===== config.mk =====
export PLATFORM = ihp-sg13g2
export DESIGN_NAME = tcp_test_gen_mc
export DESIGN_NICKNAME = d
export VERILOG_FILES = /design/src/rtl/tcp_test_gen_mc.sv
export SDC_FILE = /design/constraint.sdc
export NUM_CORES = 1
export LEC_CHECK = 0
export BUFFER_PORTS_ARGS = -buffer_cell sg13g2_buf_2
export CORE_MARGIN = 22
export CORE_UTILIZATION = 35
export CTS_BUF_LIST = sg13g2_buf_16
export DETAILED_ROUTE_END_ITERATION = 6
export PLACE_DENSITY_LB_ADDON = 0.12
export SKIP_LAST_GASP = 1
export SYNTH_ARGS = -nofsm -noshare
export SYNTH_HDL_FRONTEND = slang
export SYNTH_SLANG_ARGS = --single-unit

===== constraint.sdc =====
create_clock -name CLK156M -period 3.6 [get_ports CLK156M]
set_input_delay 0.54 -clock CLK156M [delete_from_list [all_inputs] [get_ports CLK156M]]
set_output_delay 0.54 -clock CLK156M [all_outputs]
set_load 0.02 [all_outputs]

===== src/rtl/tcp_test_gen_mc.sv =====
// Multi-channel counter-pattern generator for the SiTCPXG TX interface.
// Round-robin framed blocks with a fractional rate throttle, AFULL stall and one-shot error insertion.

module tcp_test_gen_mc #(
    parameter int NCH   = 4,
    parameter int CNT_W = 32,
    parameter int BLK_W = 16
) (
    input  logic             CLK156M,
    input  logic             RSTs_N,
    input  logic             SiTCPXG_ESTABLISHED,
    input  logic             DATA_GEN,
    input  logic [NCH-1:0]   CH_ENB,
    input  logic [7:0]       TX_RATE,
    input  logic [CNT_W-1:0] NUM_OF_WORDS,
    input  logic [BLK_W-1:0] BLK_WORDS,
    input  logic             INS_ERROR,
    input  logic             SiTCPXG_TX_AFULL,
    output logic [63:0]      SiTCPXG_TX_D,
    output logic [3:0]       SiTCPXG_TX_B,
    output logic             BUSY,
    output logic             DONE,
    output logic [NCH-1:0]   CH_DONE
);

    localparam int CH_W  = (NCH > 1) ? $clog2(NCH) : 1;
    localparam int LEN_W = (CNT_W > BLK_W) ? CNT_W : BLK_W;

    typedef enum logic [1:0] {S_IDLE, S_ARB, S_HDR, S_PAY} state_t;

    state_t           state_q, state_d;
    logic             dgen_q, dgen_d;
    logic             stop_q, stop_d;
    logic [BLK_W-1:0] blk_q, blk_d;
    logic [CH_W-1:0]  rr_q, rr_d;
    logic [CH_W-1:0]  grant_q, grant_d;
    logic [CNT_W-1:0] len_q, len_d;
    logic [CNT_W-1:0] pcnt_q, pcnt_d;
    logic [7:0]       acc_q, acc_d;
    logic             token_q, token_d;
    logic             err_q, err_d;
    logic [63:0]      txd_q, txd_d;
    logic [3:0]       txb_q, txb_d;
    logic             done_q, done_d;
    logic [NCH-1:0]   chdone_q, chdone_d;

    logic [CNT_W-1:0] rem_q  [NCH];
    logic [CNT_W-1:0] rem_d  [NCH];
    logic [15:0]      seq_q  [NCH];
    logic [15:0]      seq_d  [NCH];
    logic [55:0]      wcnt_q [NCH];
    logic [55:0]      wcnt_d [NCH];

    logic             busy;
    logic             start;
    logic             fall;
    logic             emit;
    logic [8:0]       sum;
    logic             found;
    logic [CH_W-1:0]  pick;
    logic [LEN_W-1:0] rem_ext;
    logic [LEN_W-1:0] blk_ext;

    assign busy  = (state_q != S_IDLE);
    assign start = DATA_GEN & ~dgen_q & SiTCPXG_ESTABLISHED & ~busy;
    assign fall  = ~DATA_GEN & dgen_q;
    assign sum   = {1'b0, acc_q} + {1'b0, TX_RATE} + 9'd1;
    assign emit  = token_q & ~SiTCPXG_TX_AFULL & SiTCPXG_ESTABLISHED
                 & ((state_q == S_HDR) | (state_q == S_PAY));

    // Next grant: first channel after the RR pointer (wrapping) with words left.
    always_comb begin
        found = 1'b0;
        pick  = rr_q;
        for (int i = 1; i <= NCH; i++) begin
            int idx;
            idx = (int'(rr_q) + i) % NCH;
            if (!found && rem_q[CH_W'(idx)] != '0) begin
                found = 1'b1;
                pick  = CH_W'(idx);
            end
        end
        rem_ext = LEN_W'(rem_q[pick]);
        blk_ext = LEN_W'(blk_q);
    end

    always_comb begin
        // NOTE: every next-state signal takes its hold value first so no path leaves it unassigned (no latches).
        state_d  = state_q;
        dgen_d   = DATA_GEN;
        stop_d   = stop_q;
        blk_d    = blk_q;
        rr_d     = rr_q;
        grant_d  = grant_q;
        len_d    = len_q;
        pcnt_d   = pcnt_q;
        acc_d    = acc_q;
        token_d  = (token_q & ~emit) | (busy & sum[8]);
        err_d    = INS_ERROR | (err_q & ~(emit & (state_q == S_PAY)));
        txd_d    = txd_q;
        txb_d    = 4'd0;
        done_d   = 1'b0;
        chdone_d = chdone_q;
        rem_d    = rem_q;
        seq_d    = seq_q;
        wcnt_d   = wcnt_q;

        if (busy) begin
            acc_d = sum[7:0];
            if (fall) stop_d = 1'b1;
        end

        case (state_q)
            S_IDLE: begin
                if (start) begin
                    state_d = S_ARB;
                    blk_d   = (BLK_WORDS == '0) ? BLK_W'(1) : BLK_WORDS;
                    stop_d  = 1'b0;
                    err_d   = 1'b0;
                    for (int c = 0; c < NCH; c++) begin
                        rem_d[c]    = CH_ENB[c] ? NUM_OF_WORDS : '0;
                        seq_d[c]    = '0;
                        wcnt_d[c]   = '0;
                        chdone_d[c] = ~CH_ENB[c] | (NUM_OF_WORDS == '0);
                    end
                end
            end
            S_ARB: begin
                if (!found) begin
                    done_d  = 1'b1;
                    state_d = S_IDLE;
                end else if (stop_q || fall) begin
                    state_d = S_IDLE;
                end else begin
                    rr_d    = pick;
                    grant_d = pick;
                    len_d   = (rem_ext > blk_ext) ? CNT_W'(blk_q) : rem_q[pick];
                    pcnt_d  = '0;
                    state_d = S_HDR;
                end
            end
            S_HDR: begin
                if (emit) begin
                    txb_d   = 4'd8;
                    txd_d   = {8'hA5, 8'(grant_q), seq_q[grant_q], 32'(len_q)};
                    state_d = S_PAY;
                end
            end
            S_PAY: begin
                if (emit) begin
                    txb_d = 4'd8;
                    txd_d = {8'(grant_q), wcnt_q[grant_q]} ^ {63'd0, err_q};
                    wcnt_d[grant_q] = wcnt_q[grant_q] + 56'd1;
                    pcnt_d = pcnt_q + CNT_W'(1);
                    if (pcnt_q == len_q - CNT_W'(1)) begin
                        rem_d[grant_q] = rem_q[grant_q] - len_q;
                        seq_d[grant_q] = seq_q[grant_q] + 16'd1;
                        if (rem_q[grant_q] == len_q) chdone_d[grant_q] = 1'b1;
                        state_d = S_ARB;
                    end
                end
            end
            default: state_d = S_IDLE;
        endcase

        // Losing the session abandons the block immediately.
        if (busy && !SiTCPXG_ESTABLISHED) state_d = S_IDLE;
    end

    always_ff @(posedge CLK156M) begin
        if (!RSTs_N) begin
            state_q  <= S_IDLE;
            dgen_q   <= 1'b0;
            stop_q   <= 1'b0;
            blk_q    <= '0;
            rr_q     <= CH_W'(NCH - 1);
            grant_q  <= '0;
            len_q    <= '0;
            pcnt_q   <= '0;
            acc_q    <= '0;
            token_q  <= 1'b0;
            err_q    <= 1'b0;
            txd_q    <= '0;
            txb_q    <= '0;
            done_q   <= 1'b0;
            chdone_q <= '0;
        end else begin
            state_q  <= state_d;
            dgen_q   <= dgen_d;
            stop_q   <= stop_d;
            blk_q    <= blk_d;
            rr_q     <= rr_d;
            grant_q  <= grant_d;
            len_q    <= len_d;
            pcnt_q   <= pcnt_d;
            acc_q    <= acc_d;
            token_q  <= token_d;
            err_q    <= err_d;
            txd_q    <= txd_d;
            txb_q    <= txb_d;
            done_q   <= done_d;
            chdone_q <= chdone_d;
        end
    end

    // NOTE: per-channel counters are fully rewritten on every start, so they carry no reset.
    always_ff @(posedge CLK156M) begin
        rem_q  <= rem_d;
        seq_q  <= seq_d;
        wcnt_q <= wcnt_d;
    end

    assign SiTCPXG_TX_D = txd_q;
    assign SiTCPXG_TX_B = txb_q;
    assign BUSY         = busy;
    assign DONE         = done_q;
    assign CH_DONE      = chdone_q;

endmodule


==> out/results.ini, run 1 <==
[run_status]
status = finished with violations
failed_checks = fanout limit

[timing]
max_freq_mhz = 298.8
drv_fanout = 1
setup_viol = 0
worst_pin_slew_ns = 0.6177
hold_violations = 0
drv_slew = 0
fin_hold_ws_ns = 0.2787
fin_skew_ns = 0.009435
slew_headroom_pct = 75.36
fin_crit_sh_pct = 92.97
fin_crit_ns = 3.347

[global_routing]
antenna_found_initial = 0
grt_busiest_layer = Metal2
grt_pass1_vias = 25463
grt_util_metal3_pct = 14.97
track_usage_pct = 8.666
grt_start_max_net_pins = 17
grt_use_metal2_pct = 20.06
grt_use_metal4_pct = 0.07281
grt-ovfl-total = 0
grt_pass1_wl_mm = 194.8

[route]
first_iter_violations = 1264
ant_nets = 0
wirelength_mm = 131.9
dr_total_vias = 24438
dr.pass1.iters = 5
drcViolationCount = 0
via_per_inst = 6.075
post_drt_wl_per_cell_um = 32.78

[setup_path]
crit_chain = nor4_1 -> nand4_1 -> buf_1 -> nor2_1 -> o21ai_1 -> nor3_1 -> buf_2 -> buf_1 -> mux4_1 -> and2_1 -> o21ai_1 -> a221oi_1 -> nor4_1 -> or4_1 -> a21oi_1 -> buf_8 -> buf_1 -> nor3_1 -> nor3_1
slowest_stage = nor4_1
reg2reg_to = len_q[5]
path_delay_family = simple AND/OR/NAND/NOR gates
worstSetupPathType = reg2reg
r2r_slack_ns = 0.25
path_buf_inv = 5
cp_max_fo = 8
r2r_start = rem_q[90]
max_stage_delay_ns = 0.27
arrival_ns = 3.55
crit_path_end_kind = register
ff2ff_path_depth = 19
start_kind = register
required_ns = 3.80

[clocking]
cts_tree = done
cts_inserted_buffers = 88
clockRootBuffer = buf_16
ctsHoldBuffers = 0
path_clk_slew_ns = 0.03
htree_num_levels = 4
clock_path_buffers = 3
clk_latency_ns = 0.34
clock_sinks = 563

[cells_and_area]
drive_gt1_share_pct = 7.581
final_nets = 4081
nFillCells = 9651
area_growth_pct = 17.35
diodes = 0
design_area_um2 = 64840
fin_util_pct = 41.55

[run]
cap_violations = 0

[power]
p_comb_share_pct = 7.6
netSwitchingPower_mw = 2.984
clkPwrFrac_pct = 36.7
p_int_mw = 13.26
sw_frac_of_total_pct = 18.37
power_mw = 16.25
p_leak_nw = 5992
pwr_density_cell_nw_per_um2 = 250.6
vdd_drop_max_mv = 3.641
seqPwrFrac_pct = 55.6

[hold_path]
hold_path_end = wcnt_q[73]
hold_depth = 2
hold_path_class = reg2reg
min_from = wcnt_q[73]

[floorplan]
num_io_pins = 140
core_region_area_um2 = 156100
die_height_um = 441.3
tapcell.inserted = 0
start_util_pct = 35.41
die_x_um = 441.3
fp-row-count = 104
die-area_um2 = 194800

[synthesis]
yosys_warnings = 1
syn_inst = 3226
avgSynthCellArea_um2 = 17.13
syn_area_um2 = 55250
synth_cell_type_count = 37
ys_seq_area_share_pct = 49.92
ys_ff_latch = 563
dominantRegCellSynth = dfrbpq_1

[placed_design]
dpl_cell_area_um2 = 60300
portBuffers = 133
gp_congestion = 0.5008
dpl.hpwl_mm = 102.6

## sequential cells by signal, indices dropped and copies added (netlist names), 2 cells and up
name	flops
len_q	16
state_q	2
seq_q	64
rem_q	128
pcnt_q	32
rr_q	2
SiTCPXG_TX_D	59
grant_q	2
wcnt_q	224
blk_q	16
acc_q	8
CH_DONE	4
## power by group through the flow
stage	combinational (mW)	sequential, mW	clock (mW)
after global routing	1.37	9.06	6.27
after CTS	1.23	9.04	6.04
after floorplan	0.898	8.99	0
after detailed placement	1.22	9.11	0
after global placement	1.22	9.11	0
final	1.24	9.04	5.97
## worst register-to-register path, delay by kind of cell, from the launching register on
kind | cells | stage delay, ns
simple gates | 9 | 1.46
buf+inv | 5 | 0.82
compound gates | 4 | 0.46
mux | 1 | 0.26
flops | 1 | 0.19
## metal layers
| metal | wire length [um] | share of wire (%) |
|---|---|---|
| Metal5 | 8 | 0.0061 |
| Metal4 | 2777 | 2.1 |
| Metal3 | 62510 | 47 |
| Metal2 | 66580 | 50 |
## synthesized netlist by cell type, types with 58 or more instances
cell type / instances / share of area (%)
xnor2_1: 105 / 2.8
dfrbpq_1: 563 / 50
inv_1: 108 / 1.1
nor4_1: 58 / 1.1
o21ai_1: 456 / 7.5
nor2_1: 218 / 2.9
xor2_1: 63 / 1.7
a21oi_1: 193 / 3.2
buf_1: 263 / 3.5
nand2_1: 520 / 6.8
a22oi_1: 92 / 1.8
mux4_1: 120 / 8.3
## cell families (layout without fill, tap and decap cells)
group / count (synthesis) / after routing / share of synthesized area [%]
and+or+nand+nor: 1086 / 1086 / 16.17
AOI/OAI and AO/OA: 814 / 814 / 14.24
DFF: 563 / 563 / 49.92
buffers and inverters: 457 / 687 / 6.430
xor gates and xnor gates: 168 / 168 / 4.414
muxes: 136 / 136 / 8.801
other: 2 / 569 / 0.02627
## area by class of cell
class | count | area, um2 | share of cell area, %
timing repair buffer | 481 | 3972 | 6.126
multi-input combinational | 2204 | 24120 | 37.20
sequential | 563 | 27580 | 42.54
inverter | 108 | 587.9 | 0.9067
tie | 569 | 4130 | 6.369
clock buffer | 98 | 4445 | 6.856
## what timing repair did
item,in CTS,in global routing
setup buffers,0,7
setup endpoints to repair,47,100
pin swaps,2,3
hold endpoints to repair,0,0
gates resized for setup,2,9
## cell usage in the layout (no fill, tap or decap), types with 22 or more instances in the layout
cell / instances
nor4_1: 58
xor2_1: 63
nand2_1: 520
a221oi_1: 29
mux4_1: 120
tiehi: 563
inv_1: 108
buf_16: 98
buf_1: 289
a21o_1: 44
nand4_1: 28
nand2b_1: 33
and2_1: 29
xnor2_1: 105
nor3_1: 53
nand3_1: 45
a22oi_1: 92
nor2b_1: 22
nor2_1: 218
buf_2: 176
a21oi_1: 193
o21ai_1: 456
dfrbpq_1: 561
## worst max-delay path by stage
stage / end / depth (start not counted) / from
global placement: wcnt_q[221] / 16 / grant_q[1]
detailed placement: wcnt_q[111] / 16 / grant_q[1]
finish: len_q[5] / 19 / rem_q[90]
CTS: wcnt_q[111] / 16 / grant_q[1]
floorplan: wcnt_q[109] / 21 / grant_q[0]
global route: wcnt_q[165] / 17 / grant_q[1]
## per-stage QoR
step                setup slack [ns]   TNS, ns  cells
finish                        0.2532         0   4023
detailed placement           -0.1244    -2.200   3918
global route               -0.008721  -0.01589   4023
global placement             0.03744         0   3918
floorplan                     0.6666         0   3793
CTS                        0.0003904         0   4016
Power figures use the tool's default switching activity.
==> inputs of run 2 (changes only) <==
- CTS_BUF_LIST: sg13g2_buf_16 -> sg13g2_buf_8 sg13g2_buf_16
- CTS_CLUSTER_SIZE: not set -> 7
==> run 2 against run 1 <==
Final area is 1.1% higher. Hold slack hardly changed. The run still ends with fanout limit unresolved. Sequential power hardly changed. Register-to-register slack better by 0.02 ns. Critical path type unchanged.
==> out/results.ini, run 2 (synthesis gave the netlist of run 1 again) <==
[floorplan]
tapcell.inserted = 0  ; unchanged
die_height_um = 441.3  ; unchanged
core_region_area_um2 = 156100  ; unchanged
num_io_pins = 140  ; unchanged
fp-row-count = 104  ; unchanged
start_util_pct = 35.41  ; unchanged
die_x_um = 441.3  ; unchanged
die-area_um2 = 194800  ; unchanged

[setup_path]
required_ns = 3.80  ; about the same
crit_top_cell = nor3_1
crit_chain = nor4_1 -> nand4_1 -> buf_1 -> nor2_1 -> o21ai_1 -> nor3_1 -> buf_4 -> buf_1 -> mux4_1 -> and2_1 -> o21ai_1 -> a221oi_1 -> nor4_1 -> or4_1 -> a21oi_1 -> buf_8 -> buf_2 -> nor3_1 -> nor3_1  ; was nor4_1 -> nand4_1 -> buf_1 -> nor2_1 -> o21ai_1 -> nor3_1 -> buf_2 -> buf_1 -> mux4_1 -> and2_1 -> o21ai_1 -> a221oi_1 -> nor4_1 -> or4_1 -> a21oi_1 -> buf_8 -> buf_1 -> nor3_1 -> nor3_1
crit_path_end_kind = register  ; unchanged
worstSetupPathType = reg2reg  ; unchanged
cp_max_fo = 8  ; unchanged
path_delay_family = simple AND/OR/NAND/NOR gates  ; unchanged
start_kind = register  ; unchanged
arrival_ns = 3.53  ; was 3.55 ns
slowest_stage = mux4_1  ; was nor4_1
path_buf_inv = 5  ; unchanged
max_stage_delay_ns = 0.27  ; about the same

[clocking]
clk_latency_ns = 0.36  ; was 0.34 ns
clock_sinks = 563  ; unchanged
htree_num_levels = 4  ; unchanged
cts_inserted_buffers = 98  ; was 88
cts_tree = done  ; unchanged
path_clk_slew_ns = 0.03  ; about the same
clock_path_buffers = 3  ; unchanged
clockRootBuffer = buf_16  ; unchanged

[timing]
rsz0062_at_grt = no
final.setup.worst_slack_ns = 0.2690  ; was 0.2532 ns
finalSetupTns_ns = 0  ; unchanged
fin_crit_sh_pct = 92.53  ; was 92.97%
drv_fanout = 1  ; unchanged
hold_violations = 0  ; unchanged
worst_pin_slew_ns = 0.5977  ; was 0.6177 ns
fin_crit_ns = 3.331  ; was 3.347 ns
max_freq_mhz = 300.2  ; was 298.8 MHz
setup_viol = 0  ; unchanged
drv_slew = 0  ; unchanged
slew_headroom_pct = 76.16  ; was 75.36%
fin_skew_ns = 0.01935  ; was 0.009435 ns

[power]
pwr_density_cell_nw_per_um2 = 259.0  ; was 250.6 nW/um2
clkPwrFrac_pct = 39.4  ; was 36.7%
vdd_drop_max_mv = 7.773  ; was 3.641 mV
p_int_mw = 13.86  ; was 13.26 mW
seqPwrFrac_pct = 53.3  ; was 55.6%
p_comb_share_pct = 7.3  ; was 7.6%
sw_frac_of_total_pct = 18.34  ; was 18.37%
p_leak_nw = 5965  ; was 5992 nW
netSwitchingPower_mw = 3.114  ; was 2.984 mW

[cells_and_area]
largest_reg_flops = 224  ; unchanged
regMostFlops = wcnt_q  ; unchanged
area_growth_pct = 18.66  ; was 17.35%
diodes = 0  ; unchanged
drive_gt1_share_pct = 7.993  ; was 7.581%
most-common-layout-cells = 563 x tiehi, 561 x dfrbpq_1, 520 x nand2_1  ; unchanged
final_nets = 4093  ; was 4081
reg_top3 = wcnt_q (224), rem_q (128), seq_q (64)  ; unchanged
final_common_cell = tiehi  ; unchanged

[placed_design]
gp_congestion = 0.5008  ; unchanged
pre_cts_ws_ns = -0.1244  ; unchanged
dpl.hpwl_mm = 102.6  ; unchanged
portBuffers = 133  ; unchanged

[global_routing]
grt_pass1_wl_mm = 195.2  ; was 194.8 mm
grt_pass1_vias = 25498  ; was 25463
grt-ovfl-total = 0  ; unchanged
grt_busiest_layer = Metal2  ; unchanged
grt_start_max_net_pins = 17  ; unchanged
grt_use_metal4_pct = 0.06424  ; was 0.07281%
antenna_found_initial = 0  ; unchanged
track_usage_pct = 8.700  ; was 8.666%
grt_util_metal3_pct = 14.98  ; was 14.97%
grt_use_metal2_pct = 20.22  ; was 20.06%

[route]
ant_nets = 0  ; unchanged
first_iter_violations = 1218  ; was 1264
dr_total_vias = 24373  ; was 24438
drcViolationCount = 0  ; unchanged
via_per_inst = 6.031  ; was 6.075
wirelength_mm = 132.1  ; was 131.9 mm
post_drt_wl_per_cell_um = 32.69  ; was 32.78 um
dr.pass1.iters = 4  ; was 5

[run]
cap_violations = 0  ; unchanged

[hold_path]
hold_path_class = reg2reg  ; unchanged

[run_status]
status = finished with violations  ; unchanged
failed_checks = fanout limit  ; unchanged

==> run 2: changes by cell type in the layout (fill, tap and decap cells not counted), sizes merged <==
cell  delta
buf     +17
inv      +1
==> run 2: stage by stage <==
| step | power [mW] | util [%] | cell area [um2] | hold WS, ns | std cells |
|---|---|---|---|---|---|
| 2_1_floorplan | 9.892 | - | 59370 | 0.2622 | 3793 |
| 3_3_place_gp | 10.33 | 38.64 | 60300 | 0.2711 | 3918 |
| 3_5_place_dp | 10.33 | 38.64 | 60300 | 0.2763 | 3918 |
| 4_1_cts | 17.03 | 41.94 | 65450 | 0.2738 | 4033 |
| 5_1_grt | 17.45 | 42.01 | 65560 | 0.2832 | 4041 |
| 6_report | 16.98 | 42.01 | 65560 | 0.2791 | 4041 |
==> run 2: power groups by stage <==
| stage | clock network, mW | logic (mW) | registers, mW |
|---|---|---|---|
| 3_3_place_gp | 0 | 1.22 | 9.11 |
| 3_5_place_dp | 0 | 1.22 | 9.11 |
| 4_1_cts | 6.76 | 1.23 | 9.04 |
| 6_report | 6.70 | 1.24 | 9.04 |
| 2_1_floorplan | 0 | 0.898 | 8.99 |
| 5_1_grt | 7.01 | 1.37 | 9.07 |
==> run 2: final timing paths <==
kind,from,end,slack [ns],cells past startpoint
worst max register to register,rem_q[91],len_q[10],0.27,19
worst min register to register,wcnt_q[73],wcnt_q[73],0.28,2
worst max-delay path,rem_q[91],len_q[10],0.27,19
worst min-delay path,wcnt_q[73],wcnt_q[73],0.28,2
==> run 2: area by class of cell <==
| type | count | area, um2 |
|---|---|---|
| fill | 9592 | 90490 |
| inverter | 108 | 587.9 |
| multi-input combinational | 2204 | 24120 |
| clock inverter | 1 | 10.89 |
| sequential | 563 | 27580 |
| clock buffer | 113 | 5126 |
| timing repair buffer | 483 | 4003 |
| tie | 569 | 4130 |
==> run 2: layer usage <==
metal	part of all wire (%)	wire (um)	up-vias
Metal3	47	62490	322
Metal2	51	67010	11282
Metal4	2.0	2600	0
Metal5	0	0	-
Metal1	-	-	12769
==> run 2: worst min-delay path, cell delays in order, from the launching register on <==
cell and delay (ns):
dfrbpq_1 0.17, nand2_1 0.03, o21ai_1 0.04
==> run 2: what timing repair did <==
action	CTS	global route
hold buffers	0	0
setup buffers	1	8
endpoints found under the setup margin	70	100
resized for setup	2	14
pin swaps	2	5
==> inputs of run 3 (changes only) <==
- CTS_BUF_LIST: sg13g2_buf_8 sg13g2_buf_16 -> sg13g2_buf_8
- clock period: 3.6 -> 3.9 ns (I/O delays scaled with it)
==> run 3 against run 2 <==
Largest cell class unchanged. First-iteration DRC count is 18% lower. Worst setup slack better by 0.084 ns. Highest routed layer is now Metal5. The flow still finishes with violations (fanout limit). Critical path type unchanged. Flip-flop and latch count is the same.
==> out/results.ini, run 3 (synthesis gave the netlist of run 1 again) <==
[cells_and_area]
regMostFlops = wcnt_q  ; unchanged
multiInputGateArea_um2 = 24100  ; was 24120 um2
reg_top3 = wcnt_q (224), rem_q (128), seq_q (64)  ; unchanged
final_nets = 4048  ; was 4093
area_growth_pct = 13.27  ; was 18.66%
most-common-layout-cells = 563 x tiehi, 562 x dfrbpq_1, 520 x nand2_1  ; was 563 x tiehi, 561 x dfrbpq_1, 520 x nand2_1
largest_reg_flops = 224  ; unchanged
final_common_cell = tiehi  ; unchanged
seqCellArea_um2 = 27580  ; about the same
nFillCells = 9783  ; was 9592
drive_gt1_share_pct = 7.205  ; was 7.993%
diodes = 0  ; unchanged

[timing]
rsz0062_at_grt = no  ; unchanged
finalSetupTns_ns = 0  ; unchanged
hold_violations = 0  ; unchanged
max_freq_mhz = 282.0  ; was 300.2 MHz
drv_fanout = 1  ; unchanged
drv_slew = 0  ; unchanged
fin_skew_ns = 0.01944  ; was 0.01935 ns
fin_crit_sh_pct = 90.94  ; was 92.53%
fin_hold_ws_ns = 0.2794  ; was 0.2791 ns
worst_pin_slew_ns = 0.5976  ; was 0.5977 ns
fin_crit_ns = 3.547  ; was 3.331 ns
slew_headroom_pct = 76.17  ; was 76.16%
setup_viol = 0  ; unchanged

[setup_path]
cp_max_fo = 8  ; unchanged
required_ns = 4.17  ; was 3.80 ns
reg2reg_to = len_q[8]  ; was len_q[10]
path_buf_inv = 3  ; was 5
r2r_slack_ns = 0.35  ; was 0.27 ns
ff2ff_path_depth = 17  ; was 19
path_delay_family = simple AND/OR/NAND/NOR gates  ; unchanged
crit_path_end_kind = register  ; unchanged
r2r_start = rem_q[125]  ; was rem_q[91]
max_stage_delay_ns = 0.42  ; was 0.27 ns
slowest_stage = nand4_1  ; was mux4_1
start_kind = register  ; unchanged
worstSetupPathType = reg2reg  ; unchanged
arrival_ns = 3.81  ; was 3.53 ns
crit_chain = nor4_1 -> nand4_1 -> nor3_1 -> o21ai_1 -> a22oi_1 -> buf_2 -> mux4_1 -> nand2_1 -> nand3_1 -> or4_1 -> nor4_1 -> or4_1 -> a21oi_1 -> buf_2 -> buf_1 -> nor3_1 -> nor3_1  ; was nor4_1 -> nand4_1 -> buf_1 -> nor2_1 -> o21ai_1 -> nor3_1 -> buf_4 -> buf_1 -> mux4_1 -> and2_1 -> o21ai_1 -> a221oi_1 -> nor4_1 -> or4_1 -> a21oi_1 -> buf_8 -> buf_2 -> nor3_1 -> nor3_1
crit_top_cell = nor3_1  ; unchanged

[power]
p_int_mw = 10.68  ; was 13.86 mW
seqPwrFrac_pct = 63.1  ; was 53.3%
pwr_density_cell_nw_per_um2 = 210.9  ; was 259.0 nW/um2
vdd_drop_max_mv = 6.405  ; was 7.773 mV
clkPwrFrac_pct = 28.4  ; was 39.4%
p_comb_share_pct = 8.5  ; was 7.3%
power_mw = 13.20  ; was 16.98 mW
p_leak_nw = 6070  ; was 5965 nW
sw_frac_of_total_pct = 19.00  ; was 18.34%
netSwitchingPower_mw = 2.507  ; was 3.114 mW

[route]
ant_nets = 0  ; unchanged
post_drt_wl_per_cell_um = 32.87  ; was 32.69 um
via_per_inst = 6.086  ; was 6.031
drcViolationCount = 0  ; unchanged
dr_total_vias = 24326  ; was 24373
wirelength_mm = 131.4  ; was 132.1 mm
first_iter_violations = 1004  ; was 1218
dr.pass1.iters = 6  ; was 4

[run]
cap_violations = 0  ; unchanged

[hold_path]
hold_path_end = wcnt_q[128]  ; was wcnt_q[73]
hold_path_class = reg2reg  ; unchanged
hold_depth = 2  ; unchanged
min_from = wcnt_q[128]  ; was wcnt_q[73]

[clocking]
clock_path_buffers = 3  ; unchanged
clock_sinks = 563  ; unchanged
ctsHoldBuffers = 0  ; unchanged
clockRootBuffer = buf_8  ; was buf_16
cts_tree = done  ; unchanged
cts_inserted_buffers = 98  ; unchanged
path_clk_slew_ns = 0.03  ; about the same
clk_latency_ns = 0.40  ; was 0.36 ns
htree_num_levels = 4  ; unchanged

[global_routing]
track_usage_pct = 8.653  ; was 8.700%
grt_pass1_vias = 25276  ; was 25498
grt_pass1_wl_mm = 194.1  ; was 195.2 mm
antenna_found_initial = 0  ; unchanged
grt-ovfl-total = 0  ; unchanged
grt_start_max_net_pins = 17  ; unchanged

[floorplan]
start_util_pct = 35.41  ; unchanged
die-area_um2 = 194800  ; unchanged
num_io_pins = 140  ; unchanged
die_x_um = 441.3  ; unchanged
core_region_area_um2 = 156100  ; unchanged
tapcell.inserted = 0  ; unchanged
die_height_um = 441.3  ; unchanged
fp-row-count = 104  ; unchanged

[run_status]
failed_checks = fanout limit  ; unchanged
status = finished with violations  ; unchanged

[placed_design]
gp_congestion = 0.5044  ; was 0.5008
dpl.hpwl_mm = 102.5  ; was 102.6 mm
portBuffers = 133  ; unchanged

-- run 3: worst register-to-register path, delay by kind of cell, from the launching register on --
family | cells | stage delay [ns]
buffers and inverters | 3 | 0.49
AO/OA/AOI/OAI | 3 | 0.56
AND/OR/NAND/NOR | 10 | 1.92
flip-flops | 1 | 0.21
multiplexers | 1 | 0.24
-- run 3: final cells by class --
| class | count | share of cell area [%] |
|---|---|---|
| repair buffers | 438 | 5.590 |
| clock buffers | 113 | 4.259 |
| flip-flops and latches | 563 | 44.07 |
| clock inverters | 2 | 0.02319 |
| inverters | 108 | 0.9393 |
| tie cells | 569 | 6.599 |
| multi-input cells | 2204 | 38.52 |
-- run 3: worst max path at each step --
stage / cells past startpoint / start / to / slack (ns)
3_5_place_dp: 16 / grant_q[1] / wcnt_q[165] / 0.005
2_1_floorplan: 21 / grant_q[0] / wcnt_q[109] / 0.97
4_1_cts: 16 / grant_q[1] / wcnt_q[165] / 0.09
3_3_place_gp: 16 / grant_q[1] / wcnt_q[111] / 0.03
5_1_grt: 18 / rem_q[93] / len_q[8] / 0.03
6_report: 17 / rem_q[125] / len_q[8] / 0.35
-- run 3: routing by layer --
| layer | wire [um] | up-vias | GRT usage [%] | share of wire, % |
|---|---|---|---|---|
| Metal3 | 61480 | 260 | 14.81 | 47 |
| Metal5 | 34 | - | 0 | 0.026 |
| Metal1 | - | 12687 | - | - |
| Metal4 | 1796 | 2 | 0.07709 | 1.4 |
| Metal2 | 68090 | 11377 | 20.21 | 52 |
-- run 3: what timing repair did --
item | CTS | global route
pin swaps | 1 | 2
setup buffers | 0 | 2
resized for setup | 1 | 3
endpoints found under the setup margin | 5 | 92
-- run 3: power groups by stage --
stage	Combinational [mW]	Clock (mW)	Sequential, mW
4_1_cts	1.11	3.81	8.33
3_3_place_gp	1.11	0	8.41
5_1_grt	1.24	4.03	8.35
6_report	1.12	3.75	8.33
3_5_place_dp	1.11	0	8.41
2_1_floorplan	0.829	0	8.30
-- run 3: stage by stage --
step                worst slack, ns  std cells  utilization (%)  instance area, um2
CTS                         0.09207       3995            40.09               62560
floorplan                    0.9666       3793                -               59370
global route                0.03030       3997            40.10               62580
finish                       0.3535       3997            40.10               62580
detailed placement         0.005395       3880            38.37               59880
global placement            0.03136       3880            38.37               59880
